`config.mk`:
```
export PLATFORM = ihp-sg13g2
export DESIGN_NAME = loop_ctrl_arb_flat
export DESIGN_NICKNAME = d
export VERILOG_FILES = /design/src/rtl/loop_ctrl_pkg.sv /design/src/rtl/loop_ctrl_arb_if.sv /design/src/rtl/rr_pick4.sv /design/src/rtl/loop_ctrl_arb.sv /design/src/flat_wrapper.sv
export SDC_FILE = /design/constraint.sdc
export NUM_CORES = 1
export LEC_CHECK = 0
export BUFFER_PORTS_ARGS = -buffer_cell sg13g2_buf_4
export CELL_PAD_IN_SITES_DETAIL_PLACEMENT = 2
export CELL_PAD_IN_SITES_GLOBAL_PLACEMENT = 2
export CORE_MARGIN = 30
export CORE_UTILIZATION = 40
export DETAILED_ROUTE_END_ITERATION = 8
export PLACE_DENSITY = 0.91
export SKIP_CTS_REPAIR_TIMING = 1
export SLEW_MARGIN = 20
export SYNTH_ARGS = -nofsm -noshare
export SYNTH_HDL_FRONTEND = slang
export SYNTH_SLANG_ARGS = --single-unit
```
`constraint.sdc`:
```
create_clock -name clk -period 2.4 [get_ports clk]
set_input_delay 0.24 -clock clk [delete_from_list [all_inputs] [get_ports clk]]
set_output_delay 0.24 -clock clk [all_outputs]
set_load 0.02 [all_outputs]
```
`src/rtl/loop_ctrl_pkg.sv`:
```
// Shared types for the loop-control arbiters: requester count, grant index
// type, sequencer states and a one-hot helper.
package loop_ctrl_pkg;

  localparam int unsigned NREQ_C = 4;

  typedef logic [$clog2(NREQ_C)-1:0] gnt_id_t;

  typedef enum logic [1:0] {
    IDLE,
    GRANT,
    GAP,
    ARB
  } state_t;

  function automatic logic [NREQ_C-1:0] id_onehot(input gnt_id_t id);
    return NREQ_C'(1) << id;
  endfunction

endpackage

```
`src/rtl/loop_ctrl_arb_if.sv`:
```
// Request/grant bundle between the four requesters and the nor4 arbiter.
interface loop_ctrl_arb_if;
  import loop_ctrl_pkg::*;

  logic                en;
  logic [NREQ_C-1:0]   req;
  logic [NREQ_C-1:0]   gnt;
  gnt_id_t             gnt_id;
  logic                busy;
  logic                idle;
  logic                preempt;

  modport master (
    output en, req,
    input  gnt, gnt_id, busy, idle, preempt
  );

  modport slave (
    input  en, req,
    output gnt, gnt_id, busy, idle, preempt
  );

endinterface

```
`src/rtl/rr_pick4.sv`:
```
// Combinational 4-way round-robin picker: first active request at or after
// ptr, wrapping around.
module rr_pick4 (
  input  logic [3:0] req,
  input  logic [1:0] ptr,
  output logic       valid,
  output logic [1:0] winner
);

  logic [1:0] idx;

  // Scan from the farthest offset down to ptr so the nearest request wins.
  always_comb begin
    valid  = 1'b0;
    winner = ptr;
    idx    = '0;
    for (int unsigned i = 0; i < 4; i++) begin
      idx = ptr + 2'(3 - i);
      if (req[idx]) begin
        valid  = 1'b1;
        winner = idx;
      end
    end
  end

endmodule

```
`src/rtl/loop_ctrl_arb.sv`:
```
// Round-robin arbiter with break-before-make sequencing for the shared nor4
// datapath: dead gap between grants, forced handoff after MAX_HOLD, and a
// registered "no requester active" flag.
module loop_ctrl_arb
  import loop_ctrl_pkg::*;
#(
  parameter int unsigned NREQ       = 4,
  parameter int unsigned MAX_HOLD   = 16,
  parameter int unsigned GAP_CYCLES = 1
) (
  input  logic           clk,
  input  logic           rst_n,
  loop_ctrl_arb_if.slave bus
);

  localparam int unsigned HW = $clog2(MAX_HOLD + 1);
  localparam int unsigned GW = (GAP_CYCLES > 1) ? $clog2(GAP_CYCLES) : 1;

  state_t            state_q, state_d;
  logic [NREQ-1:0]   gnt_q, gnt_d;
  gnt_id_t           id_q, id_d;
  gnt_id_t           ptr_q, ptr_d;
  logic [HW-1:0]     hold_q, hold_d;
  logic [GW-1:0]     gap_q, gap_d;
  logic              busy_q, idle_q, preempt_q, preempt_d;

  logic              pick_valid;
  gnt_id_t           pick_id;
  logic [NREQ-1:0]   others;
  logic              hold_full;
  logic              gap_done;
  logic              handoff;
  logic              do_pick;

  rr_pick4 u_pick (
    .req    (bus.req),
    .ptr    (ptr_q),
    .valid  (pick_valid),
    .winner (pick_id)
  );

  assign others    = bus.req & ~id_onehot(id_q);
  assign hold_full = (32'(hold_q) == MAX_HOLD);
  assign gap_done  = (32'(gap_q) + 32'd1 >= GAP_CYCLES);

  // Next-state, grant and counter logic.
  always_comb begin
    state_d   = state_q;
    gnt_d     = gnt_q;
    id_d      = id_q;
    ptr_d     = ptr_q;
    hold_d    = hold_q;
    gap_d     = gap_q;
    preempt_d = 1'b0;
    handoff   = 1'b0;
    do_pick   = 1'b0;

    unique case (state_q)
      IDLE: begin
        if (bus.en && pick_valid) do_pick = 1'b1;
      end
      GRANT: begin
        if (!bus.en) begin
          state_d = IDLE;
          gnt_d   = '0;
        end else if (!bus.req[id_q]) begin
          handoff = 1'b1;
        end else if (hold_full && (|others)) begin
          preempt_d = 1'b1;
          handoff   = 1'b1;
        end else if (!hold_full) begin
          hold_d = hold_q + HW'(1);
        end
      end
      GAP: begin
        if (!bus.en)       state_d = IDLE;
        else if (gap_done) state_d = (|bus.req) ? ARB : IDLE;
        else               gap_d   = gap_q + GW'(1);
      end
      ARB: begin
        if (!bus.en)         state_d = IDLE;
        else if (pick_valid) do_pick = 1'b1;
        else                 state_d = IDLE;
      end
      default: state_d = IDLE;
    endcase

    // Without a gap the re-pick happens in the GRANT exit cycle itself; the
    // pointer already sits past the holder, so the picker never returns it.
    if (handoff) begin
      gnt_d = '0;
      if (GAP_CYCLES == 0) begin
        if (pick_valid) do_pick = 1'b1;
        else            state_d = IDLE;
      end else begin
        state_d = GAP;
        gap_d   = '0;
      end
    end

    if (do_pick) begin
      state_d = GRANT;
      gnt_d   = id_onehot(pick_id);
      id_d    = pick_id;
      ptr_d   = pick_id + 2'd1;
      hold_d  = '0;
    end
  end

  // State, counters and registered outputs.
  always_ff @(posedge clk or negedge rst_n) begin
    if (!rst_n) begin
      state_q   <= IDLE;
      gnt_q     <= '0;
      id_q      <= '0;
      ptr_q     <= '0;
      hold_q    <= '0;
      gap_q     <= '0;
      busy_q    <= 1'b0;
      idle_q    <= 1'b1;
      preempt_q <= 1'b0;
    end else begin
      state_q   <= state_d;
      gnt_q     <= gnt_d;
      id_q      <= id_d;
      ptr_q     <= ptr_d;
      hold_q    <= hold_d;
      gap_q     <= gap_d;
      busy_q    <= (state_d != IDLE);
      idle_q    <= (state_d == IDLE) && !(|bus.req);
      preempt_q <= preempt_d;
    end
  end

  assign bus.gnt     = gnt_q;
  assign bus.gnt_id  = id_q;
  assign bus.busy    = busy_q;
  assign bus.idle    = idle_q;
  assign bus.preempt = preempt_q;

endmodule

```
`src/flat_wrapper.sv`:
```
// flat-port wrapper written by rule: the top's interface ports become plain ports
module loop_ctrl_arb_flat import loop_ctrl_pkg::*;
#(
  parameter int unsigned NREQ       = 4,
  parameter int unsigned MAX_HOLD   = 16,
  parameter int unsigned GAP_CYCLES = 1
)
  (clk, rst_n, bus_en, bus_req, bus_gnt, bus_gnt_id, bus_busy, bus_idle, bus_preempt);
  loop_ctrl_arb_if bus_i ();
  input  logic clk;
  input  logic rst_n;
  input wire logic [$bits(bus_i.en)-1:0] bus_en;
  input wire logic [$bits(bus_i.req)-1:0] bus_req;
  output wire logic [$bits(bus_i.gnt)-1:0] bus_gnt;
  output wire logic [$bits(bus_i.gnt_id)-1:0] bus_gnt_id;
  output wire logic [$bits(bus_i.busy)-1:0] bus_busy;
  output wire logic [$bits(bus_i.idle)-1:0] bus_idle;
  output wire logic [$bits(bus_i.preempt)-1:0] bus_preempt;
  assign bus_i.en = bus_en;
  assign bus_i.req = bus_req;
  assign bus_gnt = bus_i.gnt;
  assign bus_gnt_id = bus_i.gnt_id;
  assign bus_busy = bus_i.busy;
  assign bus_idle = bus_i.idle;
  assign bus_preempt = bus_i.preempt;
  loop_ctrl_arb #(.NREQ(NREQ), .MAX_HOLD(MAX_HOLD), .GAP_CYCLES(GAP_CYCLES)) u_core (.clk(clk), .rst_n(rst_n), .bus(bus_i));
endmodule
```
Word-level counts from Yosys, hierarchy flattened
Cells that the tools add are included.
{"block": "op_classes", "add_sub_neg": 7, "order_cmp": 6, "n_eq_ne": 8, "shifts": 2, "mux": 52, "n_bitwise": 2, "n_reduce_logical": 18}
{"op": "$ge A32 B1 Y1 const B", "n": 1}
{"op": "$mux W5", "n": 6}
{"op": "$mux W2", "n": 12}
{"op": "$mux W1", "n": 23}
{"op": "$mux W4", "n": 4}
{"op": "$lt A2 B3 Y1 const B", "n": 5}
{"op": "$reduce_bool A2 Y1", "n": 6}
{"op": "$bmux W1 S2", "n": 5}
{"op": "$reduce_or A4 Y1", "n": 2}
{"op": "$shl A1 B2 Y4 const A", "n": 2}
{"op": "$pmux W2 S3", "n": 1}
{"op": "$add A5 B1 Y5 const B", "n": 1}
{"op": "$eq A5 B5 Y1 const B", "n": 1}
{"op": "$reduce_and A5 Y1", "n": 1}
{"op": "$add A2 B1 Y2 const B", "n": 2}
{"op": "$add A2 B2 Y2 const B", "n": 2}
{"op": "$and A4 B4 Y4", "n": 1}
{"op": "$eq A2 B2 Y1 const B", "n": 2}
{"op": "$logic_not A2 Y1", "n": 2}
{"op": "$ne A2 B2 Y1 const B", "n": 2}
{"op": "$not A4 Y4", "n": 1}
{"op": "$logic_and A1 B1 Y1", "n": 3}
{"op": "$ne A3 B1 Y1 const B", "n": 1}
{"op": "$reduce_and A3 Y1", "n": 1}
{"op": "other kinds (8)", "n": 8}
{"block": "word_totals", "register_bits": 19, "inputBits": 7, "output_inout_bits": 9, "wordCells": 104}

Longest topological paths before layout
Gate-level depths: netlist of run 1.
{"block": "depth", "depth_word": 14, "ltp_mapped": 7, "depth_no_buf": 6}

Cells and area by module
Synthesis of run 1 repeated with hierarchy kept, for this count alone.
{"block": "unflattened", "cells_unflattened": 111, "area_unflattened_um2": 1832.5}
{"module": "loop_ctrl_arb", "instances": 1, "cells_each": 94, "area_per_inst_um2": 1672.9, "seq_area_each_um2": 881.8}
{"module": "rr_pick4", "instances": 1, "cells_each": 17, "area_per_inst_um2": 159.7, "seq_area_each_um2": 0.0}

Worst setup path after synthesis of run 1
Ideal clock, no wire load.
{"block": "synth_timing", "path_type": "flip-flop to flip-flop", "from": "register u_core.id_q[0], in the netlist u_core.bus.gnt_id[0]", "to": "register u_core.gnt_q[0], in the netlist u_core.bus.gnt[0]", "arrival_time_ns": 0.981, "required_time_ns": 2.283, "slack_ns": 1.302, "path_stages_with_launch": 7, "path_buffers": 0, "synth_period_minus_slack_ns": 1.098, "cell_sequence": "dfrbpq_1 mux2_1 or3_1 a21o_1 nand3_1 a21o_2 a21o_1"}
{"block": "synth_between", "elab_chain_cells": 11, "word_cells_on_any_way": 16, "cone_classes": "1 x eq/ne; 1 x shift; 8 x mux; 2 x bitwise; 4 x reduce/logical"}
{"element": "start: declaration", "line": "loop_ctrl_arb.sv:21", "text": "gnt_id_t id_q, id_d;"}
{"element": "start signal: assignment", "line": "loop_ctrl_arb.sv:125", "text": "id_q <= id_d;"}
{"element": "$shl A1 B2 Y4", "line": "loop_ctrl_pkg.sv:17", "text": "return NREQ_C'(1) << id;"}
{"element": "$not A4 Y4", "line": "loop_ctrl_arb.sv:42", "text": "assign others = bus.req & ~id_onehot(id_q);"}
{"element": "$and A4 B4 Y4", "line": "loop_ctrl_arb.sv:42"}
{"element": "$reduce_or A4 Y1", "line": "loop_ctrl_arb.sv:68", "text": "end else if (hold_full && (|others)) begin"}
{"element": "$logic_and A1 B1 Y1", "line": "loop_ctrl_arb.sv:68"}
{"element": "$mux W1", "line": "loop_ctrl_arb.sv:68"}
{"element": "$mux W1 (*)", "line": "loop_ctrl_arb.sv:66", "text": "end else if (!bus.req[id_q]) begin"}
{"element": "$mux W1 (*)", "line": "loop_ctrl_arb.sv:63", "text": "if (!bus.en) begin"}
{"element": "$mux W1 (*)", "line": "loop_ctrl_arb.sv:58", "text": "unique case (state_q)"}
{"element": "$ne A3 B1 Y1 (no source line), or another cell as far along"}
{"element": "$reduce_and A2 Y1 (no source line) or $mux W4 (tied branches)"}
{"element": "end signal: assignment", "line": "loop_ctrl_arb.sv:124", "text": "gnt_q <= gnt_d;"}
{"element": "end: declaration", "line": "loop_ctrl_arb.sv:20", "text": "logic [NREQ-1:0] gnt_q, gnt_d;"}
Every way passes the cells marked *; elsewhere a longest branch is shown, timed or not. The select of a mux whose other input is x is not followed.
A chain may end at the register's enable or synchronous reset.

Worst setup path in the final report of run 1
{"block": "layout_timing", "from": "register u_core.hold_q[1]", "to": "register u_core.gnt_q[2], in the netlist u_core.bus.gnt[2]"}
{"block": "layout_between", "elab_chain_cells": 8, "word_cells_on_any_way": 11, "cone_classes": "2 x eq/ne; 6 x mux; 3 x reduce/logical"}
{"element": "start: declaration", "line": "loop_ctrl_arb.sv:23", "text": "logic [HW-1:0] hold_q, hold_d;"}
{"element": "start signal: assignment", "line": "loop_ctrl_arb.sv:127", "text": "hold_q <= hold_d;"}
{"element": "$eq A5 B5 Y1 (*)", "line": "loop_ctrl_arb.sv:43", "text": "assign hold_full = (32'(hold_q) == MAX_HOLD);"}
{"element": "$logic_and A1 B1 Y1 (*)", "line": "loop_ctrl_arb.sv:68"}
{"element": "$mux W1 (*)", "line": "loop_ctrl_arb.sv:68"}
{"element": "$mux W1 (*)", "line": "loop_ctrl_arb.sv:66"}
{"element": "$mux W1 (*)", "line": "loop_ctrl_arb.sv:63"}
{"element": "$mux W1 (*)", "line": "loop_ctrl_arb.sv:58"}
{"element": "$ne A3 B1 Y1 (no source line), or another cell as far along"}
{"element": "$reduce_and A2 Y1 (no source line) or $mux W4 (tied branches)"}
Every way passes the cells marked *; elsewhere a longest branch is shown, timed or not.

==> results of run 1 <==
-- state kept, by name, summed over array words and instances (netlist names) --
name / count
u_core.bus.idle: 1
u_core.bus.preempt: 1
u_core.ptr_q: 2
u_core.bus.busy: 1
u_core.state_q: 2
u_core.hold_q: 5
u_core.bus.gnt_id: 2
u_core.bus.gnt: 4
-- power breakdown --
| group | switching, W | internal [W] | total [W] |
|---|---|---|---|
| Combinational | 0.000142 | 0.000142 | 0.000284 |
| Sequential | 0.0000571 | 0.000512 | 0.000569 |
| Clock | 0.0000673 | 0.0000439 | 0.000111 |
-- worst paths after layout --
path / cells after the start / to / start / slack, ns
worst max-delay path: 5 / u_core.bus.gnt[2]$_DFFE_PN0P_ / u_core.hold_q[1]$_DFFE_PN0P_ / 1.13
worst min-delay path: 3 / u_core.bus.busy$_DFF_PN0_ / bus_en / 0.22
worst max register to register: 5 / u_core.bus.gnt[2]$_DFFE_PN0P_ / u_core.hold_q[1]$_DFFE_PN0P_ / 1.13
worst min register to register: 1 / u_core.bus.gnt[1]$_DFFE_PN0P_ / u_core.bus.gnt[1]$_DFFE_PN0P_ / 0.32
max in group asynchronous: 2 / u_core.bus.gnt_id[0]$_DFFE_PN0P_ / rst_n / 1.88
min in group asynchronous: 1 / u_core.hold_q[0]$_DFFE_PN0P_ / rst_n / 0.24
-- worst max-delay path, delay by kind of cell, from the launching register on --
kind	cells	cell delay (ns)
simple gates	3	0.62
compound gates	2	0.33
flops	1	0.21
-- final cells by class --
| class | instances | area (um^2) | area share (%) |
|---|---|---|---|
| clock inverter | 2 | 10.89 | 0.5310 |
| sequential | 18 | 881.8 | 43.01 |
| timing repair buffer | 18 | 239.5 | 11.68 |
| inverter | 5 | 27.22 | 1.327 |
| clock buffer | 5 | 45.36 | 2.212 |
| multi-input combinational | 80 | 845.5 | 41.24 |
-- cell usage after synthesis (all sizes together) --
| cell | number |
|---|---|
| a21o | 9 |
| a21oi | 4 |
| and2 | 1 |
| and4 | 1 |
| buf | 1 |
| dfrbpq | 18 |
| inv | 5 |
| mux2 | 1 |
| mux4 | 1 |
| nand2 | 10 |
| nand2b | 5 |
| nand3 | 5 |
| nand3b | 2 |
| nand4 | 2 |
| nor2 | 12 |
| nor2b | 6 |
| nor3 | 3 |
| nor4 | 2 |
| o21ai | 9 |
| or3 | 2 |
| xor2 | 5 |
-- stage by stage --
stage | utilization, % | total power (W)
6_report | 47.82 | 0.0009645
4_1_cts | 47.82 | 0.0009747
5_1_grt | 47.82 | 0.001020
3_3_place_gp | 46.51 | 0.0008461
2_1_floorplan | - | 0.0007465
3_5_place_dp | 46.51 | 0.0008628
-- kinds of logic after synthesis --
kind of cell | Yosys count
AOI/OAI and AO/OA | 22
xor gates and xnor gates | 5
and+or+nand+nor | 51
DFF | 18
muxes | 2
buffers and inverters | 6
-- layer usage --
| layer | share of wire (%) | global-route usage, % |
|---|---|---|
| Metal3 | 44 | 5.612 |
| Metal4 | 0 | 0 |
| Metal2 | 56 | 8.139 |
| Metal5 | 0 | 0 |
==> run_results.csv, run 1 <==
group,metric,value,unit
synth,synth-compound-area-share,13.00,%
pwr,ir_drop,3.003,mV
detailed_routing,drtIter0Drc,15,
placement,place_area,1994,um^2
cells_and_area,fillers,278,
flow_run,maxCapViolations,0,
timing,worst_slack,1.134,ns
critical_path,slowest_delay,0.28,ns
detailed_routing,metal2_length,2.035,mm
floorplanning,die_w,127.1,um
floorplanning,taps,0,
global_routing,grt_use_total,3.370,%
detailed_routing,drtAntennaViolNets,0,
floorplanning,design.core.area,4287,um^2
clocking,cts_tree,"built",
cells_and_area,antenna_cells,0,
timing,hold_violations,0,
timing,tightestPinTransition,0.3023,ns
detailed_routing,via_per_inst,6.180,
placement,placedCellCount,121,
synth,avgSynthCellArea,17.31,um^2
detailed_routing,dr.pass1.iters,2,
critical_path,required,2.48,ns
detailed_routing,route.detailed.drc,0,
critical_path,critical_path_arrival,1.35,ns
timing,min_period,1.266,ns
detailed_routing,wl,3.634,mm
critical_path,start_kind,"register",
placement,port_buffers,15,
clocking,clock_latency,0.19,ns
placement,post-place-ws,1.103,ns
clocking,cts_buffer_depth,2,
synth,yosysTopAreaCell,"dfrbpq_1",
cells_and_area,layout.cells.non_filler,128,
floorplanning,die_area,16150,um^2
timing,fin_crit_sh,52.77,%
global_routing,grt_max_degree,9,
synth,synth_comb_area_leader,"simple AND/OR/NAND/NOR gates",
synth,ys_ff_latch,18,
run_status,status,"complete, no violations",
timing,slew_headroom,87.94,%
cells_and_area,drive_gt1_share,21.09,%
global_routing,grt_pass1_vias,921,
global_routing,grt_antenna_before_repair,0,
cells_and_area,final_nets,135,
synth,synth.distinct_cells,28,
critical_path,cp_slowest_cell,"nand3_1",
synth,yosys_warnings,1,
critical_path,worst_setup_path_end_kind,"register",
timing,fmax,789.7,MHz
global_routing,grt_pass1_wl,6.055,mm
floorplanning,die_h,127.1,um
timing,rsz0062_at_grt,"false",
clocking,cts-htree-levels,2,
critical_path,critPathMaxFanout,4,
min_path,min_path_type,"primary input to register",
critical_path,crit_chain,"nand2b_1 > nor4_1 > nand3_1 > a21o_2 > a21o_1",
floorplanning,ios,16,
cells_and_area,fin_area,2050,um^2
detailed_routing,num_vias,791,
floorplanning,fp-row-count,17,
clocking,clk_pin_slew,0.06,ns
clocking,cts_buffers,5,
synth,yosys.area_share.simple,26.81,%
placement,gp_congestion,0.4808,
global_routing,grt_overflow,0,
cells_and_area,layout_common_cells,"18 x dfrbpq_1, 15 x buf_4, 12 x nor2_1, 9 x o21ai_1, 9 x nand2_1",
critical_path,path_class,"register to register",
synth,yosysSeqAreaShare,48.99,%
synth,postSynthCellCount,104,
detailed_routing,wl_metal3,1.599,mm
timing,drv_fanout,0,
timing,setup_tns,0,ns
cells_and_area,final_common_cell,"dfrbpq_1",
synth,synth-xor-area-share,4.032,%
timing,finClkSkew,0.007616,ns
synth,synth_area_leaders,"dfrbpq_1 49%, a21o_1 5.6%, nor2_1 4.8%, o21ai_1 4.5%, xor2_1 4.0%",
clocking,cts_root_buf,"buf_2",
pwr,leakagePower,147.8,nW
placement,dp_hpwl,2.779,mm
floorplanning,start_util,41.98,%
synth,syn_nets,111,
synth,yosys.area.top_type_share,48.99,%
timing,setup_viol,0,
synth,netlist_area,1800,um^2
detailed_routing,routedWlPerCell,28.39,um
cells_and_area,syn_to_final_growth,13.91,%
detailed_routing,metal4_length,0,um
timing,timing.hold.ws,0.2165,ns
timing,slew_viol_final,0,
clocking,cts.sinks,18,
pwr,powerDensity,470.4,nW/um^2
synth,synth.area.mux_share,3.125,%
Power figures use the tool's default switching activity.
==> run 2, diff against run 1 <==
--- a/config.mk
+++ b/config.mk
@@ -9,9 +9,9 @@
 export CELL_PAD_IN_SITES_DETAIL_PLACEMENT = 2
 export CELL_PAD_IN_SITES_GLOBAL_PLACEMENT = 2
 export CORE_MARGIN = 30
-export CORE_UTILIZATION = 40
+export CORE_UTILIZATION = 34
 export DETAILED_ROUTE_END_ITERATION = 8
-export PLACE_DENSITY = 0.91
+export PLACE_DENSITY = 0.83
 export SKIP_CTS_REPAIR_TIMING = 1
 export SLEW_MARGIN = 20
 export SYNTH_ARGS = -nofsm -noshare
==> constraint.sdc (replaced) <==
create_clock -name clk -period 1.1 [get_ports clk]
set_input_delay 0.11 -clock clk [delete_from_list [all_inputs] [get_ports clk]]
set_output_delay 0.11 -clock clk [all_outputs]
set_load 0.02 [all_outputs]
==> run_results.csv, run 2 (synthesis results as in run 1) <==
group,metric,value,unit
global_routing,grt_max_degree,9,
detailed_routing,num_vias,819,
timing,fin_crit_sh,97.68,%
cells_and_area,fin_area,2194,um^2
floorplanning,ios,16,
min_path,min_path_type,"primary input to register",
cells_and_area,drive_gt1_share,22.70,%
timing,worst_slack,0.02553,ns
clocking,cts_root_buf,"buf_4",
floorplanning,die_w,132.8,um
cells_and_area,final_common_cell,"buf_4",
floorplanning,design.core.area,5206,um^2
timing,drv_fanout,0,
cells_and_area,fillers,367,
min_path,hold_depth,3,
clocking,clk_pin_slew,0.04,ns
timing,hold_violations,0,
critical_path,start_kind,"register",
placement,post-place-ws,0.01516,ns
global_routing,grt_pass1_vias,913,
clocking,cts_buffers,5,
global_routing,grt_use_total,3.075,%
global_routing,grt_antenna_before_repair,0,
clocking,cts-htree-levels,2,
placement,dp_hpwl,2.992,mm
timing,finClkSkew,0.003407,ns
critical_path,slowest_delay,0.26,ns
clocking,clock_latency,0.18,ns
placement,place_area,2061,um^2
timing,tightestPinTransition,0.2288,ns
critical_path,critPathMaxFanout,6,
critical_path,worst_setup_path_end_kind,"register",
floorplanning,die_area,17630,um^2
critical_path,path_class,"register to register",
detailed_routing,drtAntennaViolNets,0,
clocking,cts_tree,"built",
detailed_routing,dr.pass1.iters,4,
critical_path,required,1.17,ns
cells_and_area,syn_to_final_growth,21.88,%
floorplanning,fp-row-count,19,
pwr,powerDensity,1026,nW/um^2
clocking,cts.sinks,18,
cells_and_area,regMostFlops,"u_core.hold_q",
timing,slew_viol_final,0,
cells_and_area,final_nets,148,
pwr,power,0.002251,W
cells_and_area,layout_common_cells,"20 x buf_4, 17 x dfrbpq_1, 15 x buf_1, 12 x nor2_1, 9 x o21ai_1",
clocking,cts_buffer_depth,2,
timing,rsz0062_at_grt,"true",
critical_path,cp_slowest_cell,"mux4_1",
detailed_routing,route.detailed.drc,0,
floorplanning,taps,0,
cells_and_area,antenna_cells,0,
cells_and_area,largest_reg_flops,5,
pwr,leakagePower,193.2,nW
flow_run,maxCapViolations,0,
detailed_routing,wl,3.769,mm
critical_path,r2r_cells,5,
run_status,status,"complete, no violations",
timing,fmax,930.7,MHz
detailed_routing,via_per_inst,5.809,
floorplanning,start_util,34.58,%
timing,setup_viol,0,
timing,min_period,1.074,ns
detailed_routing,routedWlPerCell,26.73,um
global_routing,grt_overflow,0,
global_routing,grt_pass1_wl,5.832,mm
detailed_routing,drtIter0Drc,50,
critical_path,critical_path_arrival,1.15,ns
timing,setup_tns,0,ns
pwr,ir_drop,6.876,mV
placement,gp_congestion,0.4904,
placement,port_buffers,15,
floorplanning,die_h,132.8,um
timing,slew_headroom,90.88,%
critical_path,crit_chain,"mux4_1 > nor2b_2 > buf_1 > a21o_2 > a21o_1",
## run 2: final cells by class
class	count	area, um^2	area share (%)
Clock inverter	2	10.89	0.4963
Sequential cell	18	883.6	40.28
Clock buffer	5	72.58	3.309
Multi-Input combinational cell	80	863.7	39.37
Inverter	5	27.22	1.241
Timing Repair Buffer	31	335.7	15.30
## run 2: final timing paths
| check | startpoint | end | slack [ns] |
|---|---|---|---|
| min | bus_en | u_core.bus.busy$_DFF_PN0_ | 0.10 |
| min in group asynchronous | rst_n | u_core.hold_q[4]$_DFFE_PN0P_ | 0.11 |
| max | u_core.bus.gnt_id[0]$_DFFE_PN0P_ | u_core.bus.gnt[3]$_DFFE_PN0P_ | 0.03 |
| max in group asynchronous | rst_n | u_core.bus.gnt[1]$_DFFE_PN0P_ | 0.70 |
| min reg2reg | u_core.bus.gnt[0]$_DFFE_PN0P_ | u_core.bus.gnt[0]$_DFFE_PN0P_ | 0.32 |
| max reg2reg | u_core.bus.gnt_id[0]$_DFFE_PN0P_ | u_core.bus.gnt[3]$_DFFE_PN0P_ | 0.03 |
## run 2: metal layers
metal / vias up / GRT usage, % / wire [um] / share of wire [%]
Metal5: - / 0 / 0 / 0
Metal4: 0 / 0 / 70 / 1.9
Metal3: 10 / 4.706 / 1495 / 40
Metal2: 357 / 7.971 / 2204 / 58
Metal1: 452 / - / - / -
## run 2: stage by stage
stage / std cells / util, % / hold slack [ns]
2_1_floorplan: 104 / - / 0.2032
3_3_place_gp: 130 / 39.60 / 0.2861
3_5_place_dp: 130 / 39.60 / 0.2936
4_1_cts: 137 / 41.20 / 0.09327
5_1_grt: 141 / 42.14 / 0.09717
6_report: 141 / 42.14 / 0.1006
## run 2: report_power, final
group | switching (W) | internal (W) | total (W)
clock | 0.000154 | 0.000172 | 0.000326
sequential | 0.000107 | 0.00112 | 0.00123
combinational | 0.000346 | 0.000347 | 0.000693
total | 0.000607 | 0.00164 | 0.00225
## run 2: worst max-delay path: cells and delay by family (launching register included)
family,cells,cell delay (ns)
compound gates,2,0.28
buf+inv,1,0.08
flops,1,0.21
mux,1,0.26
simple gates,1,0.13
==> run 3, diff against run 2 <==
==> constraint.sdc (replaced) <==
create_clock -name clk -period 0.87 [get_ports clk]
set_input_delay 0.087 -clock clk [delete_from_list [all_inputs] [get_ports clk]]
set_output_delay 0.087 -clock clk [all_outputs]
set_load 0.05 [all_outputs]
==> run_results.csv, run 3 (synthesis results as in run 1) <==
group,metric,value,unit
floorplanning,die_area,17630,um^2
detailed_routing,routedWlPerCell,26.85,um
timing,fin_crit_sh,128.5,%
critical_path,critPathMaxFanout,4,
timing,slew_headroom,92.51,%
timing,worst_slack,-0.2482,ns
placement,gp_congestion,0.4865,
global_routing,grt_overflow,0,
cells_and_area,final_common_cell,"buf_1",
cells_and_area,layout.cells.non_filler,170,
floorplanning,die_w,132.8,um
cells_and_area,drive_gt1_share,25.88,%
placement,port_buffers,15,
clocking,cts.sinks,18,
detailed_routing,dr.pass1.iters,4,
floorplanning,taps,0,
flow_run,maxCapViolations,0,
timing,hold_violations,0,
placement,placedCellCount,157,
placement,post-place-ws,-0.2117,ns
clocking,cts_tree,"built",
critical_path,critical_path_arrival,1.19,ns
global_routing,grt_antenna_before_repair,0,
detailed_routing,via_per_inst,5.635,
run_status,violations,"negative setup slack",
global_routing,grt_max_degree,8,
timing,rsz0062_at_grt,"true",
floorplanning,start_util,34.58,%
timing,timing.hold.ws,0.08854,ns
min_path,min_path_type,"primary input to register",
floorplanning,die_h,132.8,um
clocking,cts_root_buf,"buf_4",
clocking,cts-htree-levels,2,
clocking,clock_latency,0.19,ns
detailed_routing,route.detailed.drc,0,
timing,drv_fanout,0,
critical_path,path_class,"register to register",
critical_path,required,0.94,ns
pwr,powerDensity,1310,nW/um^2
cells_and_area,fin_area,2426,um^2
detailed_routing,drtIter0Drc,24,
floorplanning,design.core.area,5206,um^2
cells_and_area,regMostFlops,"u_core.hold_q",
pwr,power,0.003179,W
cells_and_area,layout_common_cells,"36 x buf_1, 21 x buf_4, 15 x dfrbpq_1, 11 x nor2_1, 9 x o21ai_1",
timing,tightestPinTransition,0.1877,ns
detailed_routing,wl,4.565,mm
critical_path,worst_setup_path_end_kind,"register",
clocking,cts_buffers,5,
detailed_routing,num_vias,958,
placement,place_area,2275,um^2
floorplanning,ios,16,
cells_and_area,final_nets,177,
pwr,ir_drop,10.78,mV
run_status,status,"complete, but fails checks",
clocking,cts_buffer_depth,2,
cells_and_area,antenna_cells,0,
timing,setup_viol,15,
global_routing,grt_pass1_vias,1038,
floorplanning,fp-row-count,19,
clocking,clk_pin_slew,0.04,ns
placement,dp_hpwl,3.594,mm
timing,fmax,894.3,MHz
timing,min_period,1.118,ns
cells_and_area,syn_to_final_growth,34.78,%
timing,finClkSkew,0.005170,ns
detailed_routing,drtAntennaViolNets,0,
timing,slew_viol_final,0,
critical_path,start_kind,"register",
global_routing,grt_pass1_wl,6.912,mm
global_routing,grt_use_total,3.548,%
pwr,leakagePower,182.7,nW
cells_and_area,largest_reg_flops,5,
==> run 3: area by class of cell <==
class | count | area, um^2
Clock buffer | 5 | 72.58
Multi-Input combinational cell | 80 | 861.8
Inverter | 5 | 27.22
Fill cell | 347 | 2780
Sequential cell | 18 | 887.2
Clock inverter | 2 | 10.89
Timing Repair Buffer | 60 | 566.1
==> run 3: path summary, 6_finish.rpt <==
path                                                   from                       endpoint  slack (ns)  cells past startpoint
max                        u_core.bus.gnt_id[0]$_DFFE_PN0P_  u_core.bus.gnt[3]$_DFFE_PN0P_       -0.25                      6
min                                                  bus_en      u_core.bus.busy$_DFF_PN0_        0.09                      3
max reg2reg                u_core.bus.gnt_id[0]$_DFFE_PN0P_  u_core.bus.gnt[3]$_DFFE_PN0P_       -0.25                      6
min reg2reg                   u_core.bus.gnt[0]$_DFFE_PN0P_  u_core.bus.gnt[0]$_DFFE_PN0P_        0.31                      1
max in group asynchronous                             rst_n   u_core.hold_q[3]$_DFFE_PN0P_        0.54                      2
min in group asynchronous                             rst_n  u_core.bus.gnt[2]$_DFFE_PN0P_        0.10                      1
==> run 3: where the power goes <==
group / total (W) / switching, W / internal, W
Combinational: 0.00121 / 0.000662 / 0.000552
Clock: 0.000431 / 0.000213 / 0.000218
Sequential: 0.00153 / 0.000105 / 0.00143
Total: 0.00318 / 0.000979 / 0.00220
==> run 3: worst max-delay path, stage by stage, from the launching register on <==
cell	delay (ns)
dfrbpq_2	0.21
mux2_1	0.15
or3_1	0.09
a21o_1	0.12
nand3_1	0.12
a21o_2	0.20
a21o_1	0.12
==> run 3: layer usage <==
layer | routed length (um) | GRT usage (%) | vias up
Metal1 | - | - | 509
Metal2 | 2798 | 9.612 | 433
Metal3 | 1686 | 5.109 | 16
Metal4 | 80 | 0 | 0
Metal5 | 0 | 0 | -
==> run 3: stage by stage <==
stage / TNS [ns] / utilization (%)
2_1_floorplan: -1.753 / -
3_3_place_gp: -1.295 / 43.71
3_5_place_dp: -2.493 / 43.71
4_1_cts: -2.549 / 45.31
5_1_grt: -3.655 / 46.60
6_report: -2.565 / 46.60
